### config.mk
export PLATFORM = ihp-sg13g2
export DESIGN_NAME = cmd_tx_scheduler
export DESIGN_NICKNAME = d
export VERILOG_FILES = /design/src/rtl/cmd_tx_pkg.sv /design/src/rtl/cmd_frame_len.sv /design/src/rtl/cmd_tx_scheduler.sv
export SDC_FILE = /design/constraint.sdc
export NUM_CORES = 1
export LEC_CHECK = 0
export ABC_AREA = 1
export ABC_CLOCK_PERIOD_IN_PS = 1400
export BUFFER_PORTS_ARGS = -buffer_cell sg13g2_buf_2
export CORE_ASPECT_RATIO = 1.25
export CORE_MARGIN = 24
export CORE_UTILIZATION = 40
export CTS_CLUSTER_DIAMETER = 50
export DETAILED_ROUTE_END_ITERATION = 8
export GPL_TIMING_DRIVEN = 0
export SLEW_MARGIN = 20
export SYNTH_ARGS = -nofsm -noshare
export SYNTH_HDL_FRONTEND = slang
export SYNTH_HIERARCHICAL = 1
export SYNTH_SLANG_ARGS = --single-unit
### constraint.sdc
create_clock -name clk -period 1.4 [get_ports clk]
set_clock_uncertainty 0.1 [all_clocks]
set_input_delay 0.21 -clock clk [delete_from_list [all_inputs] [get_ports clk]]
set_output_delay 0.21 -clock clk [all_outputs]
set_load 0.02 [all_outputs]
### src/rtl/cmd_tx_pkg.sv
// Shared types and constants for the RS422 command transmit scheduler.
package cmd_tx_pkg;

  localparam int unsigned NUM_SRC = 5;
  localparam int unsigned LEN_W   = 8;
  localparam int unsigned GAP_W   = 16;

  // One-hot source codes, bit position equals request/grant index.
  localparam logic [NUM_SRC-1:0] SRC_PLATFORM     = 5'b00001;
  localparam logic [NUM_SRC-1:0] SRC_DATA_INJ     = 5'b00010;
  localparam logic [NUM_SRC-1:0] SRC_PRE_SHUTDOWN = 5'b00100;
  localparam logic [NUM_SRC-1:0] SRC_TIMECODE     = 5'b01000;
  localparam logic [NUM_SRC-1:0] SRC_HK           = 5'b10000;

  // Fixed frame lengths in bytes per command source.
  localparam logic [LEN_W-1:0] LEN_PLATFORM     = 8'd13;
  localparam logic [LEN_W-1:0] LEN_DATA_INJ     = 8'd9;
  localparam logic [LEN_W-1:0] LEN_PRE_SHUTDOWN = 8'd9;
  localparam logic [LEN_W-1:0] LEN_TIMECODE     = 8'd25;
  localparam logic [LEN_W-1:0] LEN_HK           = 8'd53;
  localparam logic [LEN_W-1:0] LEN_DEFAULT      = 8'd53;

  typedef enum logic [2:0] {
    ST_IDLE,
    ST_LOAD,
    ST_FETCH,
    ST_SEND,
    ST_GAP
  } state_e;

  // Fixed priority: pre-shutdown, timecode, platform, data injection, HK.
  function automatic logic [NUM_SRC-1:0] prio_pick(input logic [NUM_SRC-1:0] req);
    logic [NUM_SRC-1:0] pick;
    pick = '0;
    if ((req & SRC_PRE_SHUTDOWN) != '0)  pick = SRC_PRE_SHUTDOWN;
    else if ((req & SRC_TIMECODE) != '0) pick = SRC_TIMECODE;
    else if ((req & SRC_PLATFORM) != '0) pick = SRC_PLATFORM;
    else if ((req & SRC_DATA_INJ) != '0) pick = SRC_DATA_INJ;
    else if ((req & SRC_HK) != '0)       pick = SRC_HK;
    return pick;
  endfunction

endpackage

### src/rtl/cmd_frame_len.sv
// Registered one-hot grant to frame length lookup, one cycle of latency.
module cmd_frame_len
  import cmd_tx_pkg::*;
(
  input  logic               clk,
  input  logic               rst,
  input  logic               load_i,
  input  logic [NUM_SRC-1:0] gnt_i,
  output logic [LEN_W-1:0]   frame_len_o
);

  logic [LEN_W-1:0] len_q;
  logic [LEN_W-1:0] len_d;

  // Select the length for the granted source when asked to load.
  always_comb begin
    len_d = len_q;
    if (load_i) begin
      case (gnt_i)
        SRC_PLATFORM:     len_d = LEN_PLATFORM;
        SRC_DATA_INJ:     len_d = LEN_DATA_INJ;
        SRC_PRE_SHUTDOWN: len_d = LEN_PRE_SHUTDOWN;
        SRC_TIMECODE:     len_d = LEN_TIMECODE;
        SRC_HK:           len_d = LEN_HK;
        default:          len_d = LEN_DEFAULT;
      endcase
    end
  end

  // Length register, returns to the default length on reset.
  always_ff @(posedge clk) begin
    if (rst) len_q <= LEN_DEFAULT;
    else     len_q <= len_d;
  end

  assign frame_len_o = len_q;

endmodule

### src/rtl/cmd_tx_scheduler.sv
// Fixed-priority scheduler sharing one UART byte transmitter between five
// command sources: grant, fetch frame bytes, stream them, then hold a gap.
module cmd_tx_scheduler
  import cmd_tx_pkg::*;
#(
  parameter int unsigned GAP_CYCLES = 16
) (
  input  logic               clk,
  input  logic               rst,
  input  logic [NUM_SRC-1:0] req,
  output logic [NUM_SRC-1:0] gnt,
  output logic [NUM_SRC-1:0] done,
  output logic               rd_en,
  output logic [LEN_W-1:0]   rd_addr,
  input  logic [7:0]         rd_data,
  output logic [7:0]         tx_data,
  output logic               tx_valid,
  input  logic               tx_ready,
  output logic [LEN_W-1:0]   frame_len,
  output logic               busy
);

  state_e             state_q, state_d;
  logic [NUM_SRC-1:0] gnt_q, gnt_d;
  logic [NUM_SRC-1:0] done_q, done_d;
  logic               rd_en_q, rd_en_d;
  logic [LEN_W-1:0]   rd_addr_q, rd_addr_d;
  logic [7:0]         tx_data_q, tx_data_d;
  logic               tx_valid_q, tx_valid_d;
  logic               busy_q, busy_d;
  logic [GAP_W-1:0]   gap_cnt_q, gap_cnt_d;
  logic               len_load_c;
  logic [LEN_W-1:0]   frame_len_w;
  logic [LEN_W-1:0]   last_idx_c;

  // Frame length is latched from the grant while in LOAD.
  cmd_frame_len u_frame_len (
    .clk         (clk),
    .rst         (rst),
    .load_i      (len_load_c),
    .gnt_i       (gnt_q),
    .frame_len_o (frame_len_w)
  );

  assign last_idx_c = frame_len_w - LEN_W'(1);

  // Next-state and next-output logic for the grant/fetch/send/gap sequence.
  always_comb begin
    state_d    = state_q;
    gnt_d      = gnt_q;
    done_d     = '0;
    rd_en_d    = 1'b0;
    rd_addr_d  = rd_addr_q;
    tx_data_d  = tx_data_q;
    tx_valid_d = tx_valid_q;
    gap_cnt_d  = gap_cnt_q;
    len_load_c = 1'b0;

    unique case (state_q)
      ST_IDLE: begin
        if (req != '0) begin
          gnt_d     = prio_pick(req);
          rd_en_d   = 1'b1;
          rd_addr_d = '0;
          state_d   = ST_LOAD;
        end
      end
      ST_LOAD: begin
        len_load_c = 1'b1;
        state_d    = ST_FETCH;
      end
      ST_FETCH: begin
        tx_data_d  = rd_data;
        tx_valid_d = 1'b1;
        state_d    = ST_SEND;
      end
      ST_SEND: begin
        // tx_data/tx_valid hold until the UART takes the byte.
        if (tx_ready) begin
          tx_valid_d = 1'b0;
          if (rd_addr_q == last_idx_c) begin
            done_d    = gnt_q;
            gnt_d     = '0;
            gap_cnt_d = '0;
            state_d   = ST_GAP;
          end else begin
            rd_addr_d = rd_addr_q + LEN_W'(1);
            rd_en_d   = 1'b1;
            state_d   = ST_FETCH;
          end
        end
      end
      ST_GAP: begin
        if (gap_cnt_q == GAP_W'(GAP_CYCLES - 1)) begin
          state_d = ST_IDLE;
        end else begin
          gap_cnt_d = gap_cnt_q + GAP_W'(1);
        end
      end
      default: begin
        state_d = ST_IDLE;
        gnt_d   = '0;
      end
    endcase

    busy_d = (state_d != ST_IDLE);
  end

  // State and output registers; reset abandons any frame in flight.
  always_ff @(posedge clk) begin
    if (rst) begin
      state_q    <= ST_IDLE;
      gnt_q      <= '0;
      done_q     <= '0;
      rd_en_q    <= 1'b0;
      rd_addr_q  <= '0;
      tx_data_q  <= '0;
      tx_valid_q <= 1'b0;
      busy_q     <= 1'b0;
      gap_cnt_q  <= '0;
    end else begin
      state_q    <= state_d;
      gnt_q      <= gnt_d;
      done_q     <= done_d;
      rd_en_q    <= rd_en_d;
      rd_addr_q  <= rd_addr_d;
      tx_data_q  <= tx_data_d;
      tx_valid_q <= tx_valid_d;
      busy_q     <= busy_d;
      gap_cnt_q  <= gap_cnt_d;
    end
  end

  assign gnt       = gnt_q;
  assign done      = done_q;
  assign rd_en     = rd_en_q;
  assign rd_addr   = rd_addr_q;
  assign tx_data   = tx_data_q;
  assign tx_valid  = tx_valid_q;
  assign busy      = busy_q;
  assign frame_len = frame_len_w;

endmodule

Word level (Yosys, flattened, before mapping)
Index checks and enable logic that the tools add are counted.
{ "op_classes": {"eq_ne": 15, "n_mul": 0, "n_bitwise": 4, "shifts": 0, "reduce_logical": 13, "div": 0, "n_mux": 30, "n_addsub": 3, "magnitude_cmp": 0} }
{ "op_table": {"columns": ["cell", "n"], "rows": [
  ["16-bit 2-to-1 mux", 3],
  ["5-bit 2-to-1 mux", 8],
  ["16-bit one-hot mux with 2 select lines", 1],
  ["8-bit 2-to-1 mux", 3],
  ["6-bit one-hot mux with 3 select lines", 1],
  ["16-bit by 1-bit adder with 16-bit output, second input constant", 1],
  ["16-bit by 4-bit equality test with 1-bit output, second input constant", 1],
  ["8-bit one-hot mux with 2 select lines", 1],
  ["3-bit one-hot mux with 5 select lines", 1],
  ["5-bit one-hot mux with 3 select lines", 1],
  ["3-bit 2-to-1 mux", 4],
  ["4-bit AND reduction", 3],
  ["2-bit inequality test, second input constant", 5],
  ["8-bit by 1-bit adder with 8-bit output, second input constant", 1],
  ["8-bit equality test", 1],
  ["8-bit by 1-bit subtractor with 8-bit output, second input constant", 1],
  ["3-bit by 2-bit equality test with 1-bit output, second input constant", 2],
  ["2-bit nonzero test", 3],
  ["5-bit by 1-bit equality test with 1-bit output, second input constant", 1],
  ["5-bit by 2-bit equality test with 1-bit output, second input constant", 1],
  ["5-bit by 3-bit equality test with 1-bit output, second input constant", 1],
  ["5-bit by 4-bit equality test with 1-bit output, second input constant", 1],
  ["1-bit 2-to-1 mux", 5],
  ["5-bit nonzero test", 1],
  ["10 further kinds", 14]
]} }
{ "totals": {"mem_count": 0, "word_cells": 75, "out_inout_bits": 37, "ramBits": 0, "regBits": 56, "rom_bits": 0, "latchBits": 0} }

Depth between registers and ports, before layout
Gate-level depths: netlist (run 1).
{ "logic_depth": {"depth_word": 7, "mapped_depth": 17, "ltp_nobuf": 15} }

Hierarchy
The synthesis (run 1) kept the hierarchy.
{ "by_module_without_submodules": {"columns": ["mod", "area_per_inst_um2", "cells_per_inst", "n_inst"], "rows": [
  ["cmd_tx_scheduler", 4641.2, 331, 1],
  ["cmd_frame_len", 488.1, 38, 1]
]} }

Worst setup path before layout (run 1)
Ideal clock, no wire load.
{ "synth_timing": {"path_type": "reg-to-reg", "startpoint": "register u_frame_len.len_q[2], in the netlist u_frame_len/frame_len_o[2]", "endpoint": "register gap_cnt_q[1]", "setup_ns": 0.120, "period_less_slack_ns": 1.572, "arrival_ns": 1.352, "stages_incl_launch_ff": 15, "path_slack_ns": -0.172, "n_path_buf": 1, "cell_sequence": "dfrbpq_1 > inv_1 > xnor2_1 > nand2_1 > nand2_1 > nand2_1 > nor2_1 > nand2_1 > nor2_1 > nand3_1 > nand2_2 > nand2_2 > o21ai_1 > buf_2 > nor2_1"} }
{ "synth_between": {"elab_chain_len": 4} }
{ "synth_rtl": {"columns": ["item", "line_no", "rtl"], "rows": [
  ["start: declaration", "cmd_frame_len.sv:12", "logic [LEN_W-1:0] len_q;"],
  ["start signal: assignment", "cmd_frame_len.sv:33", "else len_q <= len_d;"],
  ["8-bit by 1-bit subtractor with 8-bit output", "cmd_tx_scheduler.sv:45", "assign last_idx_c = frame_len_w - LEN_W'(1);"],
  ["8-bit equality test", "cmd_tx_scheduler.sv:81", "if (rd_addr_q == last_idx_c) begin"],
  ["2-bit inequality test (no line)", null, null],
  ["4-bit AND reduction (no line)", null, null],
  ["end signal: assignment", "cmd_tx_scheduler.sv:130", "gap_cnt_q <= gap_cnt_d;"],
  ["end: declaration", "cmd_tx_scheduler.sv:31", "logic [GAP_W-1:0] gap_cnt_q, gap_cnt_d;"]
]} }
Every way passes these cells.
A chain may end at the register's enable or synchronous reset.

Worst setup path after layout (run 1)
{ "layout_timing": {"startpoint": "register u_frame_len.len_q[2], in the netlist u_frame_len/frame_len_o[2]", "endpoint": "register gap_cnt_q[0]"} }
The elaborated chain is that of the path after synthesis.

==> metrics list, run 1 <==
* Result of the run: finished with violations
- The final reports fail on negative setup slack.
- In this run the horizontal extent of the chip is 149 µm.
* Proportion of power drawn by the clock network: 0.119
* Clock tree from TritonCTS: done
* Area of the die: 26,100 µm²
- Initial antenna violation count: 0
- Syn_area_per_cell: 13.9 µm²
- Row count: 32
- Critical path peak fanout: 8
- Of the total power, the share spent switching nets is 0.305.
- Most prevalent standard cell on the critical path: sg13g2_nand2_2
* Measured slew at the worst slew-check pin: 0.439 ns
- Worst slew margin relative to its limit: 0.825
- NumNets Final: 540
* Via total after detailed routing: 2,594
* Post-synth cell types: 26
- Tapcells inserted: 0
* Setup repair after global routing missed its margin: true
- Counting cells, the worst reg-to-reg path comes to 15.
- Area of the mapped netlist: 5130 µm²
- Detail-routed net length per standard cell: 19.8 µm
- DRC errors left: 0
- Summed over all nets, the switching power comes to 1.56 mW.
- On the critical path, the stage with the largest delay is an instance of sg13g2_dfrbpq_2.
- Logic pwr share: 0.369
- Dominant delay contributor by cell family on the critical path: simple AND/OR/NAND/NOR gates
- Final period utilization: 1.13
- Clock latency on the worst-skew pair, taken at its later pin, is 0.24 ns.
- Fraction of final layout cells sized beyond drive strength 1: 0.257
- Global placer's final weighted congestion: 0.462
* Maximum frequency from static timing analysis: 630 MHz
* Endpoint of the most critical register-to-register path: gap_cnt_q[0]
- Worst path bufs/invs: 3
- Max-slew violations: 0
- After routing, the total negative slack on setup checks comes to -3.81 ns.
- Clock tree synthesis found a total of 52 sinks.
- For this design the ratio of total power to cell area is 754 nW/µm².
* Launching point of the worst reg2reg path: u_frame_len/frame_len_o[2]
* Reg2Reg Setup Slack: -0.19 ns
* Pin count of the biggest net entering global routing: 9
* Critical path type: reg -> reg
- In this design, the stage delay of the slowest critical-path cell is 0.23 ns.
- The worst hold path belongs to the class in -> reg.
- Instance count along the most critical hold path: 3
- Synthesis inferred 52 register bits.
* Worst supply voltage drop on vdd: 0.00459 V
* Most common cell after layout, fill and taps aside: sg13g2_buf_2
- Startpoint class of the critical path: flip-flop
- Of the synthesized area, sequential elements account for 0.497.
* Starting Density: 0.419
- Internal power component: 3.55 mW
- The analysis attributes to cell leakage a power of 363 nW.
- The first routing iteration left 164 violations.
- I/O pin count: 53
- End of the worst hold path: tx_data[6]
- Timing analysis after detailed placement gives a worst setup slack of -0.558 ns.
- Leaving out fill and tap cells, the most frequent cells in the layout are sg13g2_buf_2, sg13g2_tiehi, sg13g2_inv_1.
- Compared with the post-synthesis result, the final layout area differs by 32.1%.
- Placed Cells: 479
- First-pass GRT wire length: 16.1 mm
- In this run the remaining antenna-violating nets after routing total 0.
- The finished layout holds 529 standard cells, fillers aside.
- Crit path time final: 1.59 ns
- Gate Count Post-Synth: 369
* Number of max-capacitance violations reported: 0
- In this run the deepest clock path goes through 2 buffers.
- The number of failing hold endpoints at the final stage was 0.
- The number of antenna diodes in the final layout is 0.
* Cts bufs inserted: 9
* Average via count per standard cell: 4.90
- Half-perimeter wire length after placement: 7.89 mm
- Setup slack on the critical path of the routed design comes to -0.186 ns.
- Floorplan die height: 175 µm
* I/O Buffers: 48
* Req. time, crit path: 1.42 ns
- During synthesis, Yosys emitted a total of 4 warnings.
* Sort of element at the end of the critical path: flip-flop
* Fraction of power consumed by sequential logic: 0.512
- Walking the worst path, the cells encountered are inv_4 > xnor2_1 > nand2_1 > nand2_1 > nand2_2 > nor2_2 > nand2_2 > nor2_2 > nand3_1 > nand2_2 > nand2_2 > o21ai_1 > buf_2 > buf_8 > nor3_1.
- First-pass iteration count of the detailed router: 4
- Portion of synthesized cell area occupied by the leading cell type: 0.497
- Clock transition time at the flip-flop clock pins of the worst setup and hold paths: 0.05 ns
* Number of max-fanout violations in the final report: 0
- STA puts the critical path data arrival time at 1.61 ns.
* H-tree Lvls: 3
- The via count of the first global-routing pass was 2,508.
- The cell sitting at the root of the clock tree is a sg13g2_buf_4.
* Final-layout fill cell count: 752
- Setup violations, final: 35
- Main synth FF type: sg13g2_dfrbpq_1
- For this block, the routed nets add up to 10.5 mm of wire.
- Total routing resource utilization after global routing: 0.0553
* Area of the placeable core: 12,300 µm²
- GR Overflow Total: 0
* Largest area contributor in the netlist: sg13g2_dfrbpq_1
- Sorting the synthesized cells by area gives the leading types as sg13g2_dfrbpq_1, sg13g2_nand2_1, sg13g2_nor2_1.
- In this run the most critical hold path is launched from rd_data[6].
## layout make-up
| cell class | count | area (µm²) | area share |
|---|---|---|---|
| repair buffers | 91 | 882 | 0.130 |
| multi-input cells | 247 | 2330 | 0.343 |
| clock buffers | 12 | 152 | 0.0225 |
| tie cells | 56 | 406 | 0.0600 |
| inverters | 55 | 319 | 0.0471 |
| plain buffers | 12 | 107 | 0.0158 |
| flip-flops and latches | 52 | 2560 | 0.378 |
| clock inverters | 4 | 21.8 | 0.00321 |
## stage by stage
step | cell area (µm²) | total power, mW | util | hold slack, ns
after global placement | 5970 | 4.11 | 0.488 | 0.176
after floorplan | 5540 | 3.66 | - | 0.163
after global routing | 6770 | 5.44 | 0.553 | 0.0101
after CTS | 6660 | 5.11 | 0.544 | 0.00533
after detailed placement | 6040 | 4.18 | 0.493 | 0.182
final | 6770 | 5.11 | 0.553 | 0.0342
## kinds of logic (layout without fill, tap and decap cells)
| logic type | count (synthesis) | after routing | share of synthesized area |
|---|---|---|---|
| xor+xnor | 10 | 10 | 0.0283 |
| simple gates | 188 | 188 | 0.307 |
| compound gates | 49 | 49 | 0.0874 |
| buf+inv | 67 | 174 | 0.0764 |
| flops | 52 | 52 | 0.497 |
| other cells | 3 | 56 | 0.00424 |
## state kept, by name, indices dropped and copies added, names as in the netlist
register / count
state_q: 3
gnt: 5
tx_data: 8
done: 5
tx_valid: 1
rd_en: 1
busy: 1
gap_cnt_q: 16
u_frame_len/frame_len_o: 4
rd_addr: 8
## tightest hold or removal path, stage by stage
cell and delay, ns:
sg13g2_buf_2 0.06, sg13g2_inv_1 0.03, sg13g2_a21oi_1 0.05
## synth_stat cells, types with 3 or more instances
library cell	number
sg13g2_a21oi_1	31
sg13g2_buf_1	10
sg13g2_dfrbpq_1	52
sg13g2_inv_1	54
sg13g2_nand2_1	58
sg13g2_nand2_2	4
sg13g2_nand3_1	23
sg13g2_nand3b_1	3
sg13g2_nand4_1	10
sg13g2_nor2_1	48
sg13g2_nor2_2	5
sg13g2_nor2b_1	12
sg13g2_nor3_1	17
sg13g2_nor4_1	3
sg13g2_o21ai_1	17
sg13g2_xnor2_1	7
sg13g2_xor2_1	3
## worst max path at each step
stage	to	slack, ns	cells past startpoint	from
final	gap_cnt_q[0]	-0.19	15	u_frame_len/frame_len_o[2]
after global routing	gap_cnt_q[8]	-0.34	15	rd_addr[1]
after CTS	gap_cnt_q[8]	-0.17	15	u_frame_len/frame_len_o[2]
after detailed placement	gap_cnt_q[4]	-0.56	15	u_frame_len/frame_len_o[2]
after global placement	gap_cnt_q[8]	-0.39	14	u_frame_len/frame_len_o[2]
after floorplan	gap_cnt_q[1]	-0.10	13	rd_addr[1]
## power groups by stage
| stage | Combinational, mW | Clock (mW) | Sequential [mW] |
|---|---|---|---|
| after floorplan | 0.893 | 0 | 2.76 |
| after global placement | 1.47 | 0 | 2.64 |
| after detailed placement | 1.53 | 0 | 2.65 |
| after CTS | 1.87 | 0.636 | 2.61 |
| after global routing | 2.11 | 0.688 | 2.65 |
| final | 1.89 | 0.608 | 2.62 |
## layer usage
metal / part of all wire / global-route usage / routed length, µm / vias up
Metal1: - / - / - / 1475
Metal2: 0.62 / 0.157 / 6540 / 1075
Metal3: 0.36 / 0.0731 / 3780 / 42
Metal4: 0.014 / 0 / 143 / 2
Metal5: 0.00019 / 0 / 2 / -
## repair_timing
item,4_1_cts,5_1_grt
endpoints found under the hold margin,1,1
hold buffers,1,1
pin swaps,15,9
gates resized for setup,48,19
setup endpoints to repair,37,46
setup buffers,27,5
(Power assumes the default switching activity.)
==> run 2, diff against run 1 <==
- REMOVE_ABC_BUFFERS: unset -> 1
==> run 2 against run 1 <==
The flow still finishes with violations (negative setup slack). Sequential share of layout area is 0.46 points lower. Combinational power is 7% higher. Cell count is 0.76% lower. Wire length is 2.2% lower. Worst hold slack better by 0.0027 ns. Non-clock buffer count is 1 lower. Sequential power hardly changed. Global-route usage is 0.13 points lower. Final area is 1.2% higher. Count of clock-buffer cells in the layout is 3 lower. First-iteration DRC count is 20% lower. Critical path depth is 2 lower. Largest power group unchanged. Highest routed layer unchanged.
==> metrics list, run 2 (same netlist as run 1, synthesis figures left out) <==
- Result of the run: finished with violations
* Violated checks: negative setup slack
- After detailed routing, the total wire length is 10.2 mm.
- Metal3 wire len: 3.64 mm
- Of the total power, combinational logic draws 0.390.
- Reg2Reg Setup Slack: -0.18 ns
* Floorplan die height: 175 µm
- Setup repair after global routing could not meet its margin everywhere.
- Startpoint class of the critical path: flip-flop
- Worst supply voltage drop on vdd: 0.00959 V
- The final count of pins violating max slew is 0.
* Switching Power: 1.60 mW
- In the global route stage, overall resource usage came out at 0.0541.
- Clock-pin slew was measured on the worst setup and hold paths at 0.05 ns.
* Crit path DAT: 1.59 ns
* Total clock sinks: 52
* Sort of element at the end of the critical path: flip-flop
- Static Leak: 364 nW
- In this run the core area contains 32 standard-cell rows.
- Crit path time final: 1.58 ns
- TritonCTS built the clock tree.
- Slowest Stage Delay on Critical Path: 0.23 ns
- Average via count per standard cell: 5.06
- The first global-routing pass estimated 16.2 mm of wire.
- From synthesis to final layout, the design area changed by 33.7%.
- Of the available clock period, the critical path in the final layout requires 1.13.
- Half-perimeter wire length after placement: 7.64 mm
* Req. time, crit path: 1.40 ns
- Switching part of the total: 0.308
* Detail-routed net length per standard cell: 19.5 µm
- Static timing analysis puts the maximum clock frequency at 632 MHz.
- The largest individual stage delay along the critical path comes from the cell sg13g2_dfrbpq_1.
* Power Dens Cells: 760 nW/µm²
* Number of DRC markers after the initial detailed-route iteration: 131
* Critical Path Start: rd_addr[7]
* # hold bufs at CTS: 0
* Sum of internal, switching and leakage power: 5.21 mW
- The max-fanout violation count came to 0.
- Chip Width: 149 µm
- Global placer's final weighted congestion: 0.484
- Count of endpoints failing hold in the final timing report: 0
- Launching point of the worst reg2reg path: rd_addr[7]
- Hold WC Path Type: in -> reg
- The register with the most flip-flops in the layout has 16 of them.
- Buffers placed on the I/O ports in this run total 48.
- In the routed design, unresolved DRC markers number 0.
- The startpoint identified for the worst hold timing path is rd_data[2].
- Setup violations remaining at the end of the flow were counted as 30.
* Critical path peak fanout: 4
- Internal power component: 3.61 mW
* GR Overflow Total: 0
* Vias in the first global route: 2,636
- The clock passes through at most 2 buffers.
* Worst path bufs/invs: 3
- Tapcells inserted: 0
- Once routing completed, OpenROAD measured the worst setup slack at -0.182 ns.
* Critical path type: reg -> reg
* H-tree Lvls: 3
* I/O pin count: 53
- Measured slew at the worst slew-check pin: 0.447 ns
* Place WS: -0.594 ns
* Clock insertion delay at the later pin of the skew report: 0.23 ns
* Initial antenna violation count: 0
* Via total after detailed routing: 2,655
- The tree is rooted in a sg13g2_buf_4.
* Most common cell after layout, fill and taps aside: sg13g2_tiehi
- For this run, the detailed router's first-pass iteration total came to 4.
- Fraction of final layout cells sized beyond drive strength 1: 0.299
- In this design, the largest share of critical-path delay is due to simple AND/OR/NAND/NOR gates.
* Worst hold slack across all endpoints: 0.0369 ns
* Area of the die: 26,100 µm²
- Number of max-capacitance violations reported: 0
- Pin count of the biggest net entering global routing: 9
* Area of the placeable core: 12,300 µm²
* Starting Density: 0.419
* Proportion of power drawn by the clock network: 0.110
- The number of clock buffers added by TritonCTS is 9.
- Fraction of power consumed by sequential logic: 0.500
- Metal2 Wirelength: 6.33 mm
- Register bank with the most flops: gap_cnt_q
- 0 antenna diodes ended up in the layout.
- In the final design database the tool counted 539 nets.
* Cell Chain, Critical Path: xor2_1 > a21oi_1 > nor2_1 > nor2_2 > nand3_1 > nand2_2 > nand2_2 > buf_1 > buf_1 > buf_1 > nor2_1 > nor2_1 > nor3_2
- Worst slew margin relative to its limit: 0.822
* Leading cell types in the layout, fill and taps excluded: sg13g2_tiehi, sg13g2_buf_2, sg13g2_inv_1
- The detail route stage leaves a number of antenna-violating nets equal to 0.
- Wire segments on Metal4 add up to 264 µm in the final route.
run 2: changes by cell type in the layout (fill, tap and decap cells not counted), moves of 5 or more:
cell,delta
sg13g2_nand2_1,-12
sg13g2_nand2_2,+12
sg13g2_inv_2,+5
sg13g2_buf_2,-7
run 2: layout make-up:
class,count,area [µm²]
clock buffers,9,131
repair buffers,102,992
clock inverters,4,21.8
multi-input cells,247,2420
inverters,55,330
tie cells,56,406
fillers,720,5390
flip-flops and latches,52,2560
run 2: power groups by stage:
stage | combinational [mW] | sequential (mW) | clock, mW
finish | 2.03 | 2.61 | 0.574
global route | 2.24 | 2.63 | 0.657
floorplan | 0.859 | 2.76 | 0
detailed placement | 1.51 | 2.64 | 0
global placement | 1.42 | 2.63 | 0
CTS | 1.77 | 2.60 | 0.602
run 2: worst reg2reg max path: stages, from the launching register on:
cell and delay [ns]:
sg13g2_dfrbpq_1 0.23, sg13g2_xor2_1 0.15, sg13g2_a21oi_1 0.14, sg13g2_nor2_1 0.08
sg13g2_nor2_2 0.08, sg13g2_nand3_1 0.13, sg13g2_nand2_2 0.06, sg13g2_nand2_2 0.07
sg13g2_buf_1 0.08, sg13g2_buf_1 0.06, sg13g2_buf_1 0.07, sg13g2_nor2_1 0.08
sg13g2_nor2_1 0.06, sg13g2_nor3_2 0.09
run 2: path summary, 6_finish.rpt:
kind | end | cells past startpoint
setup / recovery | gap_cnt_q[13] | 13
hold / removal | tx_data[2] | 3
setup reg to reg | gap_cnt_q[13] | 13
hold reg to reg | tx_valid | 2
run 2: stage by stage:
stage / instance area [µm²] / util / instances / setup TNS [ns]
6_report: 6860 / 0.560 / 525 / -3.18
5_1_grt: 6860 / 0.560 / 525 / -7.91
4_1_cts: 6570 / 0.536 / 515 / -3.20
3_5_place_dp: 5970 / 0.488 / 474 / -10.63
3_3_place_gp: 5860 / 0.478 / 458 / -16.55
2_1_floorplan: 5420 / - / 410 / -5.79
run 2: per-layer routing:
metal | up-vias | share of wire | GRT usage
Metal1 | 1474 | - | -
Metal2 | 1140 | 0.62 | 0.154
Metal3 | 39 | 0.36 | 0.0713
Metal4 | 2 | 0.026 | 0
Metal5 | - | 0.00078 | 0
run 2: what timing repair did:
item,CTS,global route
pin swaps,9,17
gates resized for setup,48,50
setup buffers,28,10
endpoints found under the hold margin,0,0
setup endpoints to repair,38,39
==> run 3, diff against run 2 <==
--- a/config.mk
+++ b/config.mk
@@ -6,5 +6,4 @@
 export NUM_CORES = 1
 export LEC_CHECK = 0
-export ABC_AREA = 1
 export ABC_CLOCK_PERIOD_IN_PS = 1400
 export BUFFER_PORTS_ARGS = -buffer_cell sg13g2_buf_2
@@ -15,5 +14,4 @@
 export DETAILED_ROUTE_END_ITERATION = 8
 export GPL_TIMING_DRIVEN = 0
-export REMOVE_ABC_BUFFERS = 1
 export SLEW_MARGIN = 20
 export SYNTH_ARGS = -nofsm -noshare
==> constraint.sdc (replaced) <==
create_clock -name clk -period 1.4 [get_ports clk]
set_clock_uncertainty 0.1 [all_clocks]
set_input_delay 0.28 -clock clk [delete_from_list [all_inputs] [get_ports clk]]
set_output_delay 0.28 -clock clk [all_outputs]
set_load 0.02 [all_outputs]
==> run 3 against run 2 <==
The run still ends with negative setup slack unresolved. Area after synthesis is 1.6% higher. Sequential share of layout area is 0.47 points higher. Largest power group unchanged. Global-route usage is 0.37 points higher. Largest cell class unchanged.
==> metrics list, run 3 <==
* Result of the run: finished with violations
- The final reports fail on negative setup slack.
- Instance count along the most critical hold path: 2
* Final period utilization: 1.25
* Floorplan die height: 176 µm
* Main synth FF type: sg13g2_dfrbpq_1
- Once detailed placement completed, the half-perimeter wirelength came to 8.00 mm.
- Critical path type: reg -> reg
* Detail-routed net length per standard cell: 22.3 µm
- Via total after detailed routing: 2,650
- Total wire length: 10.9 mm
* Proportion of power drawn by the clock network: 0.207
- Measured slew at the worst slew-check pin: 0.226 ns
- Clock transition time at the flip-flop clock pins of the worst setup and hold paths: 0.05 ns
- Launching point of the worst reg2reg path: u_frame_len/frame_len_o[5]
* Setup violations, final: 37
* Req. time, crit path: 1.42 ns
- Most common cell after layout, fill and taps aside: sg13g2_buf_2
- The first routing iteration left 158 violations.
* Cell count of the worst reg-to-reg path: 13
- Final standard cell utilization of the core: 0.533
- Sum of internal, switching and leakage power: 2.96 mW
- Crit path time final: 1.75 ns
- Cell internal power was estimated by the tool at 2.43 mW.
- Total clock sinks: 52
* Vias in the first global route: 2,599
- The worst hold path terminates at u_frame_len/frame_len_o[3].
- After technology mapping, the gate count stands at 334.
* Tapcells inserted: 0
* YS warnings: 4
- The repair_antennas step left the layout with diodes totalling 0.
* Register bank with the most flops: gap_cnt_q
* Total routing resource utilization after global routing: 0.0578
* Buffer levels on the longest clock path: 2
- The worst hold path begins at rst.
* Area of the mapped netlist: 5210 µm²
- STA puts the critical path data arrival time at 1.77 ns.
* Max reg flops: 16
- During placement, the flow inserted port buffers numbering 48.
* Sequential cell area fraction in the yosys report: 0.489
- By area the synthesized netlist is led by sg13g2_dfrbpq_1, sg13g2_a21oi_1, sg13g2_o21ai_1.
- Reg2Reg Setup Slack: -0.35 ns
* Residual antenna-violating net count after detailed routing: 0
- Summed over all instances, the cell type with the most area after synthesis is sg13g2_dfrbpq_1.
* DRC errors left: 0
* Final worst slack: -0.354 ns
- Fraction of final layout cells sized beyond drive strength 1: 0.214
- In this run the number of H-tree levels came out at 3.
- The endpoint identified for the worst register-to-register timing path is gap_cnt_q[13].
- Of the total power, the share spent switching nets is 0.182.
* Hold WC Path Type: in -> reg
- Area of the placeable core: 12,700 µm²
- Static Leak: 392 nW
- Setup repair after global routing missed its margin: true
* Worst supply voltage drop on vdd: 0.00350 V
- Pin count of the biggest net entering global routing: 9
- The die covers 26,400 µm².
* # hold bufs at CTS: 0
* Leading cell types in the layout, fill and taps excluded: sg13g2_buf_2, sg13g2_tiehi, sg13g2_dfrbpq_1
- In this run the core area contains 33 standard-cell rows.
- The worst pin sits at a relative slew slack of 0.910.
* Power Dens Cells: 438 nW/µm²
* Maximum frequency from static timing analysis: 570 MHz
* First-pass GRT wire length: 17.3 mm
- At the end of routability-driven placement, the weighted congestion stood at 0.472.
- STA classifies the critical path startpoint as a flip-flop.
- Count of endpoints failing hold in the final timing report: 0
* CTS Root Cell: sg13g2_buf_4
- Dividing the synthesized area by the synthesized cell count gives 15.6 µm².
- Clock insertion delay at the later pin of the skew report: 0.24 ns
* Critical Path Slowest Stage Cell: sg13g2_dfrbpq_2
- Including well taps, the total number of placed cells is 447.
* First-pass iteration count of the detailed router: 4
* Initial antenna violation count: 0
- Of the total power, combinational logic draws 0.098.
- I/O pin count: 53
- The worst setup path is captured at a flip-flop.
- List of most frequent post-synthesis cells: sg13g2_dfrbpq_1, sg13g2_a21oi_1, sg13g2_nand2_1
* GR Overflow Total: 0
* Cts bufs inserted: 9
- Worst hold slack across all endpoints: 0.112 ns
- TritonCTS built the clock tree.
* Portion of synthesized cell area occupied by the leading cell type: 0.489
- The tool flagged a number of max-cap violations equal to 0.
* Starting Density: 0.411
- Average via count per standard cell: 5.41
- The net count of the finished layout is 501.
- Chip Width: 150 µm
- Cell Chain, Critical Path: xnor2_1 > and3_1 > o21ai_1 > a221oi_1 > buf_2 > nand4_1 > buf_4 > and2_1 > buf_8 > buf_16 > buf_8 > o21ai_1 > a21oi_1
- Of all nets on the critical path, the largest fanout is 3.
* Slowest Stage Delay on Critical Path: 0.20 ns
- After synthesis the netlist holds a flip-flop and latch count of 52.
- The finished layout holds 490 standard cells, fillers aside.
* Synth-to-Final Area Change: 29.9%
* Post-synth cell types: 35
- The final count of pins violating max slew came to 0.
- Switching Power: 0.539 mW
- Number of max-fanout violations in the final report: 0
- Count leader, synth: sg13g2_dfrbpq_1
- Fraction of power consumed by sequential logic: 0.696
## run 3: worst max-delay path by stage
stage                               start            end  slack, ns  depth (start not counted)
5_1_grt        u_frame_len/frame_len_o[5]   gap_cnt_q[2]      -0.47                         13
6_report       u_frame_len/frame_len_o[5]  gap_cnt_q[13]      -0.35                         13
2_1_floorplan                  rd_addr[5]   gap_cnt_q[8]      -0.17                         11
4_1_cts                        rd_addr[5]   gap_cnt_q[4]      -0.32                         13
3_3_place_gp   u_frame_len/frame_len_o[5]        done[2]      -0.36                          8
3_5_place_dp   u_frame_len/frame_len_o[5]   gap_cnt_q[4]      -0.60                         12
## run 3: what timing repair did
item | 4_1_cts | 5_1_grt
endpoints found under the setup margin | 37 | 45
setup buffers | 24 | 4
pin swaps | 17 | 19
resized for setup | 27 | 11
## run 3: worst max-delay path: cells and delay by family, from the launching register on
family | cells | cell delay (ns)
DFF | 1 | 0.20
buffers and inverters | 5 | 0.48
and+or+nand+nor | 3 | 0.36
xor gates and xnor gates | 1 | 0.10
AOI/OAI and AO/OA | 4 | 0.40
## run 3: power groups by stage
stage	Clock, mW	Combinational [mW]	Sequential [mW]
after global placement	0	0.234	2.10
after CTS	0.634	0.273	2.06
after detailed placement	0	0.252	2.09
final	0.613	0.290	2.06
after global routing	0.686	0.325	2.06
after floorplan	0	0.138	2.11
## run 3: cell families after synthesis
| logic type | after synthesis | share of synthesized area |
|---|---|---|
| AOI/OAI and AO/OA | 79 | 0.145 |
| xor gates and xnor gates | 15 | 0.0418 |
| buffers and inverters | 35 | 0.0501 |
| DFF | 52 | 0.489 |
| muxes | 2 | 0.00696 |
| other | 3 | 0.00418 |
| and+or+nand+nor | 148 | 0.263 |
## run 3: cell type report
cell class              instances  area (µm²)
clock inverters                 4        21.8
inverters                      19         103
fillers                       762        5930
flip-flops and latches         52        2560
multi-input cells             244        2460
tie cells                      56         406
clock buffers                  12         152
plain buffers                  15         180
repair buffers                 88         887
## run 3: routing by layer
layer	vias up	GRT usage	wire length, µm
Metal4	0	0.00120	401
Metal1	1429	-	-
Metal5	-	0	0
Metal2	1153	0.171	6830
Metal3	68	0.0697	3700
## run 3: metrics by stage
stage | worst slack (ns) | instance area (µm²) | setup TNS [ns]
after floorplan | -0.170 | 5630 | -3.21
after global placement | -0.355 | 6070 | -10.31
after detailed placement | -0.603 | 6160 | -14.16
after CTS | -0.317 | 6710 | -6.13
after global routing | -0.466 | 6770 | -11.17
final | -0.354 | 6770 | -7.26
